**src/rtl/imem_loader_pkg.sv**
```systemverilog
// ============================================================================
//  Module  : imem_pkg
//  Brief   : Shared loader FSM encoding and instruction-memory sizing constants.
//  Revision: 1.0
// ============================================================================
`default_nettype none

package imem_pkg;

    localparam int unsigned C_INSTR_WIDTH = 32;
    localparam int unsigned C_MAX_WORDS   = 256;
    localparam int unsigned C_CNT_WIDTH   = 16;

    typedef enum logic [2:0] {
        S_IDLE   = 3'd0,
        S_HDR_LO = 3'd1,
        S_HDR_HI = 3'd2,
        S_DATA   = 3'd3,
        S_WRITE  = 3'd4,
        S_CHECK  = 3'd5,
        S_DONE   = 3'd6,
        S_ERROR  = 3'd7
    } state_t;

    function automatic logic is_busy(input state_t s);
        return !(s inside {S_IDLE, S_DONE, S_ERROR});
    endfunction

endpackage

`default_nettype wire

```
**src/rtl/imem_loader_if.sv**
```systemverilog
// ============================================================================
//  Module  : imem_loader_if
//  Brief   : Byte-stream handshake plus instruction-memory write port.
//  Revision: 1.0
// ============================================================================
`default_nettype none

interface imem_loader_if #(
    parameter int unsigned WIDTH = imem_pkg::C_INSTR_WIDTH
) ();
    logic             in_valid;
    logic [7:0]       in_data;
    logic             in_ready;
    logic             wr_en;
    logic [WIDTH-1:0] wr_addr;
    logic [WIDTH-1:0] wr_data;

    // master: byte source and memory side; slave: the loader
    modport master (
        output in_valid, in_data,
        input  in_ready, wr_en, wr_addr, wr_data
    );
    modport slave (
        input  in_valid, in_data,
        output in_ready, wr_en, wr_addr, wr_data
    );
endinterface

`default_nettype wire

```
**src/rtl/imem_loader_packer.sv**
```systemverilog
// ============================================================================
//  Module  : imem_word_packer
//  Brief   : Shifts bytes into a little-endian 32-bit word and flags the 4th.
//  Revision: 1.0
// ============================================================================
`default_nettype none

module imem_word_packer (
    input  wire logic        clk,
    input  wire logic        rst_n,
    input  wire logic        clear,
    input  wire logic        byte_en,
    input  wire logic [7:0]  byte_in,
    output logic      [31:0] word,
    output logic             word_full
);
    logic [1:0]  idx_q, idx_d;
    logic [31:0] buf_q, buf_d;

    // Right shift: after four bytes the first one lands in bits 7:0
    always_comb begin
        idx_d = idx_q;
        buf_d = buf_q;
        if (clear) begin
            idx_d = '0;
            buf_d = '0;
        end else if (byte_en) begin
            idx_d = idx_q + 2'd1;
            buf_d = {byte_in, buf_q[31:8]};
        end
    end

    always_ff @(posedge clk or negedge rst_n) begin
        if (!rst_n) begin
            idx_q <= '0;
            buf_q <= '0;
        end else begin
            idx_q <= idx_d;
            buf_q <= buf_d;
        end
    end

    assign word      = buf_q;
    assign word_full = byte_en && (idx_q == 2'd3);

endmodule

`default_nettype wire

```
**src/rtl/imem_loader.sv**
```systemverilog
// ============================================================================
//  Module  : imem_loader
//  Brief   : Fills instruction memory from a length-prefixed byte stream.
//            Optional trailing XOR checksum: IMEM_LOADER_CHECKSUM_EN.
//  Revision: 1.0
// ============================================================================
`default_nettype none

module imem_loader
    import imem_pkg::*;
#(
    parameter int unsigned WIDTH     = C_INSTR_WIDTH,
    parameter int unsigned MAX_WORDS = C_MAX_WORDS,
    parameter int unsigned CNT_WIDTH = C_CNT_WIDTH
) (
    input  wire logic                 clk,
    input  wire logic                 rst_n,
    input  wire logic                 start,
    imem_loader_if.slave              bus,
    output logic                      cpu_stall,
    output logic                      busy,
    output logic                      done,
    output logic                      error,
    output logic      [CNT_WIDTH-1:0] words_written
);

    state_t               state_q, state_d;
    logic [CNT_WIDTH-1:0] len_q, len_d;
    logic [CNT_WIDTH-1:0] cnt_q, cnt_d;
    logic                 stall_q, stall_d;

    logic                 w_in_ready;
    logic                 w_xfer;
    logic                 w_start_ok;
    logic [CNT_WIDTH-1:0] w_hdr_len;
    logic [31:0]          w_word;
    logic                 w_word_full;

    assign w_in_ready = state_q inside {S_HDR_LO, S_HDR_HI, S_DATA, S_CHECK};
    assign w_xfer     = bus.in_valid && w_in_ready;
    assign w_start_ok = start && !is_busy(state_q);
    assign w_hdr_len  = CNT_WIDTH'({bus.in_data, len_q[7:0]});

    imem_word_packer u_packer (
        .clk       (clk),
        .rst_n     (rst_n),
        .clear     (w_start_ok),
        .byte_en   (w_xfer && (state_q == S_DATA)),
        .byte_in   (bus.in_data),
        .word      (w_word),
        .word_full (w_word_full)
    );

`ifdef IMEM_LOADER_CHECKSUM_EN
    logic [7:0] xor_q, xor_d;

    always_comb begin
        xor_d = xor_q;
        if (w_start_ok) begin
            xor_d = '0;
        end else if (w_xfer && (state_q inside {S_HDR_LO, S_HDR_HI, S_DATA})) begin
            xor_d = xor_q ^ bus.in_data;
        end
    end

    always_ff @(posedge clk or negedge rst_n) begin
        if (!rst_n) xor_q <= '0;
        else        xor_q <= xor_d;
    end
`endif

    always_comb begin
        state_d = state_q;
        len_d   = len_q;
        cnt_d   = cnt_q;
        unique case (state_q)
            S_IDLE, S_DONE, S_ERROR: begin
                if (start) begin
                    state_d = S_HDR_LO;
                    len_d   = '0;
                    cnt_d   = '0;
                end
            end
            S_HDR_LO: begin
                if (w_xfer) begin
                    len_d   = CNT_WIDTH'(bus.in_data);
                    state_d = S_HDR_HI;
                end
            end
            S_HDR_HI: begin
                if (w_xfer) begin
                    len_d = w_hdr_len;
                    if (w_hdr_len == '0)                  state_d = S_DONE;
                    else if (32'(w_hdr_len) > MAX_WORDS)  state_d = S_ERROR;
                    else                                  state_d = S_DATA;
                end
            end
            S_DATA: begin
                if (w_word_full) state_d = S_WRITE;
            end
            S_WRITE: begin
                cnt_d = cnt_q + 1'b1;
                if (cnt_d == len_q) begin
`ifdef IMEM_LOADER_CHECKSUM_EN
                    state_d = S_CHECK;
`else
                    state_d = S_DONE;
`endif
                end else begin
                    state_d = S_DATA;
                end
            end
            S_CHECK: begin
`ifdef IMEM_LOADER_CHECKSUM_EN
                if (w_xfer) state_d = (bus.in_data == xor_q) ? S_DONE : S_ERROR;
`else
                state_d = S_IDLE;
`endif
            end
            default: state_d = S_IDLE;
        endcase
        stall_d = is_busy(state_d);
    end

    always_ff @(posedge clk or negedge rst_n) begin
        if (!rst_n) begin
            state_q <= S_IDLE;
            len_q   <= '0;
            cnt_q   <= '0;
            stall_q <= 1'b0;
        end else begin
            state_q <= state_d;
            len_q   <= len_d;
            cnt_q   <= cnt_d;
            stall_q <= stall_d;
        end
    end

    assign bus.in_ready  = w_in_ready;
    assign bus.wr_en     = (state_q == S_WRITE);
    assign bus.wr_addr   = WIDTH'({cnt_q, 2'b00});
    assign bus.wr_data   = WIDTH'(w_word);
    assign cpu_stall     = stall_q;
    assign busy          = is_busy(state_q);
    assign done          = (state_q == S_DONE);
    assign error         = (state_q == S_ERROR);
    assign words_written = cnt_q;

endmodule

`default_nettype wire

```
**src/flat_wrapper.sv**
```systemverilog
// flat-port wrapper written by rule: the top's interface ports become plain ports
module imem_loader_flat import imem_pkg::*;
#(
    parameter int unsigned WIDTH     = C_INSTR_WIDTH,
    parameter int unsigned MAX_WORDS = C_MAX_WORDS,
    parameter int unsigned CNT_WIDTH = C_CNT_WIDTH
)
  (clk, rst_n, start, cpu_stall, busy, done, error, words_written, bus_in_valid, bus_in_data, bus_in_ready, bus_wr_en, bus_wr_addr, bus_wr_data);
  imem_loader_if #(.WIDTH(WIDTH)) bus_i ();
  input  wire logic clk;
  input  wire logic rst_n;
  input  wire logic start;
  output logic cpu_stall;
  output logic busy;
  output logic done;
  output logic error;
  output logic      [CNT_WIDTH-1:0] words_written;
  input wire logic [$bits(bus_i.in_valid)-1:0] bus_in_valid;
  input wire logic [$bits(bus_i.in_data)-1:0] bus_in_data;
  output wire logic [$bits(bus_i.in_ready)-1:0] bus_in_ready;
  output wire logic [$bits(bus_i.wr_en)-1:0] bus_wr_en;
  output wire logic [$bits(bus_i.wr_addr)-1:0] bus_wr_addr;
  output wire logic [$bits(bus_i.wr_data)-1:0] bus_wr_data;
  assign bus_i.in_valid = bus_in_valid;
  assign bus_i.in_data = bus_in_data;
  assign bus_in_ready = bus_i.in_ready;
  assign bus_wr_en = bus_i.wr_en;
  assign bus_wr_addr = bus_i.wr_addr;
  assign bus_wr_data = bus_i.wr_data;
  imem_loader #(.WIDTH(WIDTH), .MAX_WORDS(MAX_WORDS), .CNT_WIDTH(CNT_WIDTH)) u_core (.clk(clk), .rst_n(rst_n), .start(start), .bus(bus_i), .cpu_stall(cpu_stall), .busy(busy), .done(done), .error(error), .words_written(words_written));
endmodule
```
**config.mk**
```make
export PLATFORM = ihp-sg13g2
export DESIGN_NAME = imem_loader_flat
export DESIGN_NICKNAME = d
export VERILOG_FILES = /design/src/rtl/imem_loader_pkg.sv /design/src/rtl/imem_loader_if.sv /design/src/rtl/imem_loader_packer.sv /design/src/rtl/imem_loader.sv /design/src/flat_wrapper.sv
export SDC_FILE = /design/constraint.sdc
export NUM_CORES = 1
export LEC_CHECK = 0
export ABC_AREA = 1
export BUFFER_PORTS_ARGS = -buffer_cell sg13g2_buf_2
export CORE_MARGIN = 20
export CORE_UTILIZATION = 25
export DETAILED_ROUTE_END_ITERATION = 10
export PLACE_DENSITY = 0.49
export RECOVER_POWER = 100
export SYNTH_ARGS = -nofsm -noshare
export SYNTH_HDL_FRONTEND = slang
export SYNTH_HIERARCHICAL = 1
export SYNTH_SLANG_ARGS = --single-unit
```
**constraint.sdc**
```tcl
create_clock -name clk -period 2.4 [get_ports clk]
set_input_delay 0.36 -clock clk [delete_from_list [all_inputs] [get_ports clk]]
set_output_delay 0.36 -clock clk [all_outputs]
set_load 0.03 [all_outputs]
```
# After elaboration in Yosys (flattened, before gate mapping)
# Cells that the tools add are included.
op_classes:
  add_sub_neg: 2
  bitwise: 1
  mux: 17
  order_cmp: 1
  n_reduce_logical: 20
  n_eq_ne: 14
op_table:
  columns: ["cell", "n"]
  rows:
  - ["32-bit two-way mux", 2]
  - ["16-bit two-way mux", 3]
  - ["16-bit case mux with 3 select lines", 1]
  - ["16-bit case mux with 2 select lines", 1]
  - ["3-bit two-way mux", 7]
  - ["3-bit == test, second input constant", 6]
  - ["3-bit case mux with 6 select lines", 1]
  - ["16-bit by 1-bit adder with 16-bit output, second input constant", 1]
  - ["16-bit == test", 1]
  - ["16-bit by 9-bit > comparator with 1-bit output, second input constant", 1]
  - ["16-bit logical NOT", 1]
  - ["3-bit nonzero test", 3]
  - ["4-bit AND reduction", 2]
  - ["3-bit by 2-bit == test with 1-bit output, second input constant", 2]
  - ["3-bit logical NOT", 2]
  - ["2-bit nonzero test", 3]
  - ["1-bit logical AND", 4]
  - ["2-bit two-way mux", 2]
  - ["2-bit by 1-bit inequality test with 1-bit output, second input constant", 2]
  - ["4-bit nonzero test", 1]
  - ["3-bit by 1-bit == test with 1-bit output, second input constant", 1]
  - ["3-bit OR reduction", 1]
  - ["2-bit by 1-bit adder with 2-bit output, second input constant", 1]
  - ["2-bit == test, second input constant", 1]
  - ["other kinds (4)", 5]
word_totals:
  ff_bits: 70
  word_cells: 62
  inputBits: 12

# Depth between registers and ports, before layout
# Gate-level depths: netlist of the first run.
logic_depth:
  depth_word: 10
  mapped_depth: 21
  ltp_nobuf: 21

# Cells and area by module
# The synthesis of the first run kept the hierarchy.
modules_own_cells:
  columns: ["mod", "area_each_um2", "instances", "cells_per_inst", "seq_area_each_um2"]
  rows:
  - ["imem_loader", 4022.5, 1, 317, 1763.6]
  - ["imem_word_packer", 2558.3, 1, 148, 1665.6]

# Worst setup path after synthesis of the first run
# OpenSTA, ideal clock, no wires.
synth_path:
  path_kind: "reg-to-reg"
  start: "register u_core.cnt_q[0], in the netlist u_core/words_written[0]"
  end: "register u_core.stall_q, in the netlist u_core/cpu_stall"
  t_required_ns: 2.281
  setup_slack_ns: 0.416
  stages_incl_launch_ff: 14
  n_path_buf: 0
  arrival_time_ns: 1.864
  synth_period_minus_slack_ns: 1.984
  cell_sequence: "dfrbpq_1 nand3_1 nor3_2 nand4_1 nor3_2 nand3_1 nor3_2 xnor2_1 xnor2_1 nand3_1 nand2_1 nand3_1 nand2_1 nand2_1"
synth_via:
  elab_chain_len: 7
synth_rtl:
  columns: ["element", "line_no", "text"]
  rows:
  - ["start: declaration", "imem_loader.sv:29", "logic [CNT_WIDTH-1:0] cnt_q, cnt_d;"]
  - ["start signal: assignment", "imem_loader.sv:134", "cnt_q <= cnt_d;"]
  - ["16-bit by 1-bit adder with 16-bit output (*)", "imem_loader.sv:102", "cnt_d = cnt_q + 1'b1;"]
  - ["16-bit == test (*)", "imem_loader.sv:103", "if (cnt_d == len_q) begin"]
  - ["3-bit two-way mux (*)", "imem_loader.sv:103", null]
  - ["3-bit case mux with 6 select lines (*)", "imem_loader.sv:76", "unique case (state_q)"]
  - ["3-bit == test / 3-bit logical NOT (equally long branches)", "imem_loader_pkg.sv:26", "return !(s inside {S_IDLE, S_DONE, S_ERROR});"]
  - ["3-bit nonzero test (*)", "imem_loader_pkg.sv:26", null]
  - ["1-bit logical NOT (*)", "imem_loader_pkg.sv:26", null]
  - ["via u_core.stall_d", "imem_loader.sv:30", "logic stall_q, stall_d;"]
  - ["end signal: assignment", "imem_loader.sv:135", "stall_q <= stall_d;"]
  - ["end: declaration", "imem_loader.sv:30", null]
# Mark *: on every way through the listed nets, which the timed path passes. The rest lies on a longest branch.
# A chain may end at the register's enable or synchronous reset.

# Final worst setup path of the first run
# Ends and elaborated chain as after synthesis.

==> results of run 1 <==
## layer usage
layer / up-vias / track usage (%) / routed length [um] / share of wire, %
Metal3: 20 / 7.70 / 6340 / 45
Metal4: 0 / 0.0107 / 88 / 0.63
Metal5: - / 0 / 0 / 0
Metal1: 1674 / - / - / -
Metal2: 1383 / 11.2 / 7520 / 54
## cell type report
cell class | instances | area, um2
fillers | 1758 | 17700
flip-flops and latches | 70 | 3430
multi-input cells | 269 | 2330
repair buffers | 110 | 816
clock buffers | 17 | 749
inverters | 83 | 454
tie cells | 16 | 116
clock inverters | 10 | 54.4
## synthesized netlist by cell type
cell	count	area [um2]
buf_8	3	70.8
nand2_1	107	777
a21oi_1	3	27.2
nand3_1	28	254
inv_2	1	7.26
tielo	1	7.26
inv_1	82	446
nor3_1	5	45.4
dfrbpq_1	70	3430
nor2b_1	3	27.2
o21ai_1	65	590
nor3_2	3	49.0
nand4_1	4	43.5
nand2_2	1	10.9
nor2_1	22	160
nand2b_1	5	45.4
buf_2	3	27.2
xnor2_1	12	174
xor2_1	3	43.5
buf_1	36	261
nor4_1	5	54.4
nor2_2	2	21.8
and2_1	1	9.07
## critical path: stages (launching register included)
cell      delay [ns]
dfrbpq_1        0.26
nand3_1         0.20
nor3_2          0.14
nand4_1         0.18
nor3_2          0.19
nand3_1         0.18
nor3_2          0.16
nand2_1         0.10
nand2_1         0.05
nand3_1         0.10
nand2_1         0.07
nand3_1         0.11
nand2_1         0.07
nand3_1         0.08
nand2_1         0.05
nand2_1         0.04
## kinds of logic (layout without fill, tap and decap cells)
group                  Yosys count  in the layout  synth area share [%]
XOR/XNOR                        15             15                  3.31
other                            1             16                 0.110
AND/OR/NAND/NOR                186            186                  22.7
buffers and inverters          125            220                  12.4
flip-flops                      70             70                  52.1
AO/OA/AOI/OAI                   68             68                  9.37
## registers in the layout (all words and copies together), names as in the netlist
| register | cells |
|---|---|
| u_core/cpu_stall | 1 |
| u_core/len_q | 16 |
| u_core/state_q | 3 |
| u_core/u_packer/idx_q | 2 |
| u_core/u_packer/word | 32 |
| u_core/words_written | 16 |
## where the power goes
part / internal (W) / switching [W]
registers: 0.00209 / 0.000170
logic: 0.000374 / 0.000906
clock network: 0.00101 / 0.000410
total: 0.00347 / 0.00149
## stage by stage
step	worst slack, ns	total power (W)	area (um2)	util [%]	hold WS, ns
6_report	0.306	0.00496	7950	30.9	0.266
5_1_grt	0.0183	0.00524	7950	30.9	0.260
4_1_cts	0.285	0.00508	8080	31.5	0.252
3_5_place_dp	0.302	0.00364	7280	28.3	0.283
3_3_place_gp	0.385	0.00363	7280	28.3	0.279
2_1_floorplan	0.416	0.00320	6690	-	0.279
## path summary, 6_finish.rpt
check	startpoint	end	slack, ns
min in group asynchronous	rst_n	u_core/u_packer/word[24]	0.34
setup / recovery	u_core/words_written[0]	u_core/cpu_stall	0.31
setup reg to reg	u_core/words_written[0]	u_core/cpu_stall	0.31
hold reg to reg	u_core/u_packer/word[2]	u_core/u_packer/word[2]	0.28
hold / removal	bus_in_data[5]	u_core/len_q[13]	0.27
max in group asynchronous	rst_n	u_core/len_q[9]	1.48
## cell usage in the layout, fill, tap and decap left out, drive strengths merged, types with 8 or more instances in the layout
cell type	netlist	layout
nand2	108	108
nand3	28	28
inv	83	93
nor3	8	8
xnor2	12	12
o21ai	65	65
buf	42	127
dfrbpq	70	70
nor2	24	24
tielo	1	16
==> impl_metrics.toml, run 1 <==
[place]
gp_congestion = 0.526
placedCellCount = 548
port_buffers = 81
dp_hpwl_mm = 11.4

[worst_setup_path]
critPathLaunchType = "flip-flop"
worstRegToRegCells = 15
crit_fanout = 8
required_ns = 2.57
endpoint_kind = "flip-flop"
crit_type = "reg -> reg"
arrival_ns = 2.27

[flow_run]
maxCapViolations = 0

[sta]
finalSetupViolations = 0
fmax_mhz = 478
finalCritPeriodShare_pct = 87.2
period_minus_slack_ns = 2.09
drv_slew = 0
setup_tns_ns = 0
relSlewSlack_pct = 86.5
fanout_violations = 1
worst_pin_slew_ns = 0.338
hold_viol = 0
skew_ns = 0.00385
rsz0062_at_grt = "no"

[cts]
tritoncts = "done"
postCtsSetupBuffers = 0
root_buffer = "buf_8"
cts.sinks = 70
cts_repair_resize_count = 0
clk_latency_ns = 0.29
cts_made_buffers = 17
htree_levels = 4
clkTransAtPathRegs_ns = 0.03
hold_buffers = 0
cts_buffer_depth = 2

[global_route]
antenna_found_initial = 0
first_global_vias = 3246
grt_pass1_wl_mm = 21.6
grt_usage_pct = 4.64
overflow = 0
grt_max_degree = 17

[route]
route.final.wire_length_mm = 13.9
drtAntennaViolNets = 0
post_drt_via_cell_ratio = 5.35
avgRoutedWirePerCell_um = 24.2
num_vias = 3077
drt_iter0_markers = 119
first_pass_iters = 4
drc_errors = 0

[synth]
avgSynthCellArea_um2 = 14.2
ys_types = 23
ys_warn_count = 5
syn_inst = 465
yosysSeqAreaShare_pct = 52.1
ys_seq_elements = 70
syn-cell-area_mm2 = 0.00658

[floorplanning]
placementRows = 42
core-area_mm2 = 0.0257
dieArea_mm2 = 0.0409
initial_core_util_pct = 25.6
pin_count = 98
dieHeight_um = 202
tap_cells = 0
die_x_um = 202

[power_and_ir_drop]
leakage_nw = 1140
power.density_mw_per_mm2 = 624
ir_drop_v = 0.00919

[status]
violations = "fanout limit"
status = "finished, violations left"

[finish]
final_cells = 575
areaGrowthSynthToFinish_pct = 20.8
drive_gt1_share_pct = 5.74
fin_nets = 579
num_antenna_cells = 0

[min_path]
min_path_type = "in -> reg"
whs_path_depth = 3
No activity file was read; power rests on OpenSTA's default activity.
==> run 2, diff against run 1 <==
- CORE_UTILIZATION: 25 -> 50
- PLACE_DENSITY: 0.49 -> 0.82
==> run 2 against run 1 <==
Largest power group unchanged; the flow still finishes with violations (fanout limit); flip-flop and latch count is the same; total power fell by 12%; highest routed layer unchanged; via count rose by 6.1%; critical path type unchanged; final area down 4.3%.
==> impl_metrics.toml, run 2 (synthesis results as in run 1) <==
[finish]
fin_area_mm2 = 0.00760
largest_reg_flops = 32
final_cell_mix = "nand2_1, buf_1, inv_1"
drive_gt1_share_pct = 5.89
fin_nets = 581
num_antenna_cells = 0
areaGrowthSynthToFinish_pct = 15.6
final_common_cell = "nand2_1"

[cts]
htree_levels = 4
clk_latency_ns = 0.33
cts_made_buffers = 17
clkTransAtPathRegs_ns = 0.03
tritoncts = "done"
hold_buffers = 0
cts.sinks = 70
root_buffer = "buf_4"
postCtsSetupBuffers = 0
cts_buffer_depth = 2
cts_repair_resize_count = 0

[power_and_ir_drop]
internal_power_w = 0.00298
p_sw_share_pct = 32.0
ir_drop_v = 0.00649
pwr-share-clk_pct = 19.1
power.density_mw_per_mm2 = 576
combPwrFrac_pct = 29.5
power.total_w = 0.00438
power_frac_seq_pct = 51.4
power_switching_w = 0.00140
leakage_nw = 343

[status]
violations = "fanout limit"
status = "finished, violations left"

[global_route]
grt_usage_pct = 7.51
antenna_found_initial = 0
grt_max_degree = 17
overflow = 0
grt_pass1_wl_mm = 20.5
first_global_vias = 3159

[route]
route.final.wire_length_mm = 13.1
drc_errors = 0
drt_iter0_markers = 248
avgRoutedWirePerCell_um = 22.8
drtAntennaViolNets = 0
first_pass_iters = 4
num_vias = 3264
post_drt_via_cell_ratio = 5.66

[floorplanning]
initial_core_util_pct = 52.5
placementRows = 29
dieArea_mm2 = 0.0239
pin_count = 98
die_x_um = 155
core-area_mm2 = 0.0125
tap_cells = 0
dieHeight_um = 155

[place]
placed_area_mm2 = 0.00725
dp_hpwl_mm = 10.4
port_buffers = 81
gp_congestion = 0.514

[worst_setup_path]
crit_fanout = 8
arrival_ns = 2.36
crit_type = "reg -> reg"
critPathLaunchType = "flip-flop"
endpoint_kind = "flip-flop"
reg2reg_setup_slack_ns = 0.26
required_ns = 2.62

[sta]
worst_pin_slew_ns = 0.279
drv_slew = 0
skew_ns = 0.00629
finalSetupViolations = 0
hold_viol = 0
fanout_violations = 1
relSlewSlack_pct = 88.9
period_minus_slack_ns = 2.14
finalCritPeriodShare_pct = 89.0
fmax_mhz = 468

[flow_run]
maxCapViolations = 0

[min_path]
min_path_type = "in -> reg"
==> run 2: power groups by stage <==
stage | Sequential (W) | Clock [W] | Combinational (W)
3_3_place_gp | 0.00226 | 0 | 0.00130
4_1_cts | 0.00225 | 0.000850 | 0.00135
2_1_floorplan | 0.00240 | 0 | 0.000796
3_5_place_dp | 0.00227 | 0 | 0.00134
5_1_grt | 0.00228 | 0.000898 | 0.00143
6_report | 0.00225 | 0.000837 | 0.00129
==> run 2: area by class of cell <==
type	instances	area [um2]
multi-input cells	269	2320
fillers	682	4920
repair buffers	112	836
flip-flops and latches	70	3430
tie cells	16	116
clock buffers	17	392
clock inverters	10	54.4
inverters	83	452
==> run 2: path summary, 6_finish.rpt <==
| kind | startpoint | cells after the start | end |
|---|---|---|---|
| setup / recovery | u_core/words_written[1] | 16 | u_core/cpu_stall |
| hold / removal | bus_in_data[5] | 3 | u_core/len_q[13] |
| setup reg to reg | u_core/words_written[1] | 16 | u_core/cpu_stall |
| hold reg to reg | u_core/u_packer/word[7] | 2 | u_core/u_packer/word[7] |
| max in group asynchronous | rst_n | 3 | u_core/len_q[7] |
| min in group asynchronous | rst_n | 1 | u_core/u_packer/word[6] |
==> run 2: per-layer routing <==
layer / up-vias / track usage, % / routed length (um)
Metal5: - / 0 / 0
Metal1: 1686 / - / -
Metal2: 1460 / 20.1 / 7000
Metal4: 0 / 0.0384 / 630
Metal3: 118 / 11.0 / 5520
==> run 2: worst max-delay path, stage by stage (launching register included) <==
cell      delay [ns]
dfrbpq_1        0.26
nand3_1         0.20
nor3_2          0.15
nand4_1         0.14
buf_2           0.12
nor3_2          0.17
nand3_1         0.19
nor3_2          0.16
nand2_1         0.10
nand2_1         0.07
nand3_1         0.09
nand2_1         0.05
nand3_1         0.10
nand2_1         0.06
nand3_1         0.07
nand2_1         0.05
nand2_1         0.04
==> run 2: through the flow <==
| stage | std cells | hold slack [ns] | utilization [%] | worst slack, ns | TNS (ns) |
|---|---|---|---|---|---|
| finish | 577 | 0.225 | 60.7 | 0.263 | 0 |
| detailed placement | 544 | 0.280 | 57.9 | 0.201 | 0 |
| CTS | 571 | 0.221 | 61.4 | 0.154 | 0 |
| floorplan | 480 | 0.279 | - | 0.416 | 0 |
| global placement | 544 | 0.276 | 57.9 | 0.332 | 0 |
| global route | 577 | 0.209 | 60.7 | -0.000282 | -0.000282 |
==> run 3, diff against run 2 <==
- PLACE_DENSITY: 0.82 -> not set
- PLACE_DENSITY_LB_ADDON: not set -> 0.25
==> run 3 against run 2 <==
The run still ends with fanout limit unresolved; global-route usage is the same; largest power group unchanged; final area shrank 0.45%; worst hold slack lost 0.0054 ns; critical path type unchanged; die area is the same; non-clock buffer count shrank 4; sequential share of layout area grew 0.21 points; via count shrank 4.9%; routed wire length shrank 3.2%; setup slack gained 0.024 ns; sequential power is essentially flat; count of clock-buffer cells in the layout is the same.
==> impl_metrics.toml, run 3 (synthesis results as in run 1) <==
[status]
status = "finished, violations left"
violations = "fanout limit"

[route]
drt_iter0_markers = 167
drtAntennaViolNets = 0
num_vias = 3104
first_pass_iters = 4
drc_errors = 0
route.final.wire_length_mm = 12.7
post_drt_via_cell_ratio = 5.42
avgRoutedWirePerCell_um = 22.2

[worst_setup_path]
crit_type = "reg -> reg"
r2r-end = "u_core/cpu_stall"
crit_path_max_incr_delay_ns = 0.26
worstReg2RegStart = "u_core/words_written[1]"
required_ns = 2.61
endpoint_kind = "flip-flop"
slowest_stage = "dfrbpq_1"
crit_chain = "nand3_1, nor3_2, nand4_1, nor3_2, nand3_1, nor3_2, xnor2_1, xnor2_1, nand3_1, nand2_1, nand3_1, nand2_1, nand2_1"
crit_fanout = 8
crit_top_cell = "nand3_1"
reg2reg_setup_slack_ns = 0.29
worstRegToRegCells = 13
arrival_ns = 2.33
critPathLaunch = "u_core/words_written[1]"
critPathLaunchType = "flip-flop"

[finish]
n_fill_cell = 724
final_cells = 573
fin_area_mm2 = 0.00757
largest_reg_flops = 32
num_antenna_cells = 0
fin_nets = 577
areaGrowthSynthToFinish_pct = 15.0
final_common_cell = "nand2_1"
drive_gt1_share_pct = 5.41
final_cell_mix = "nand2_1, buf_1, inv_1"

[cts]
cts_repair_resize_count = 0
cts.sinks = 70
cts_made_buffers = 17
clk_latency_ns = 0.33
postCtsSetupBuffers = 0
cts_buffer_depth = 2
htree_levels = 4
tritoncts = "done"
clkTransAtPathRegs_ns = 0.03
root_buffer = "buf_4"
hold_buffers = 0

[place]
gp_congestion = 0.521
placedCellCount = 546
port_buffers = 81
dp_hpwl_mm = 10.1
placed_area_mm2 = 0.00726

[sta]
fmax_mhz = 473
setup_tns_ns = 0
period_minus_slack_ns = 2.11
relSlewSlack_pct = 87.5
finalSetupViolations = 0
worst_pin_slew_ns = 0.314
drv_slew = 0
skew_ns = 0.00517
hold_viol = 0
finalCritPeriodShare_pct = 88.0
fanout_violations = 1
rsz0062_at_grt = "no"

[min_path]
min_from = "bus_in_data[5]"
min_path_type = "in -> reg"
whs_path_depth = 3
min_to = "u_core/len_q[13]"

[global_route]
grt_max_degree = 17
overflow = 0
first_global_vias = 3197
antenna_found_initial = 0
grt_pass1_wl_mm = 20.5
grt_usage_pct = 7.51

[power_and_ir_drop]
power.density_mw_per_mm2 = 575
power.total_w = 0.00435
ir_drop_v = 0.00769
leakage_nw = 334

[floorplanning]
dieArea_mm2 = 0.0239
placementRows = 29
pin_count = 98
tap_cells = 0
dieHeight_um = 155
core-area_mm2 = 0.0125
die_x_um = 155
initial_core_util_pct = 52.5

[flow_run]
maxCapViolations = 0
==> run 3: changes by cell type in the layout (fill, tap and decap cells not counted) <==
cell,previous run,this run
buf_1,99,98
buf_2,13,10
==> run 3: final cells by class <==
cell class	count	area (um2)	area share, %
Timing Repair Buffer	108	802	10.6
Clock buffer	17	392	5.18
Tie cell	16	116	1.53
Clock inverter	10	54.4	0.719
Multi-Input combinational cell	269	2320	30.7
Inverter	83	452	5.97
Sequential cell	70	3430	45.3
==> run 3: worst max-delay path by stage <==
stage	endpoint	slack, ns	cells past startpoint
after floorplan	u_core/cpu_stall	0.42	13
after global placement	u_core/cpu_stall	0.43	13
after detailed placement	u_core/cpu_stall	0.32	13
after CTS	u_core/cpu_stall	0.30	13
after global routing	u_core/cpu_stall	0.03	13
final	u_core/cpu_stall	0.29	13
==> run 3: critical path, delay by kind of cell, from the launching register on <==
kind	cells	cell delay [ns]
simple gates	11	1.44
xor+xnor	2	0.29
flops	1	0.26
==> run 3: power by group <==
group,total (W),internal [W],switching (W)
sequential,0.00224,0.00209,0.000154
combinational,0.00128,0.000370,0.000906
clock,0.000835,0.000514,0.000321
total,0.00435,0.00297,0.00138
==> run 3: through the flow <==
stage / hold WS (ns) / setup slack, ns / util (%)
finish: 0.220 / 0.287 / 60.4
global route: 0.221 / 0.0334 / 60.4
CTS: 0.212 / 0.302 / 61.6
detailed placement: 0.280 / 0.317 / 58.0
global placement: 0.277 / 0.428 / 58.0
floorplan: 0.279 / 0.416 / -
==> run 3: routing by layer <==
layer,GRT usage (%),vias to the layer above,routed length (um)
Metal1,-,1672,-
Metal2,19.4,1382,6910
Metal3,11.6,48,5550
Metal4,0,2,244
Metal5,0,-,24
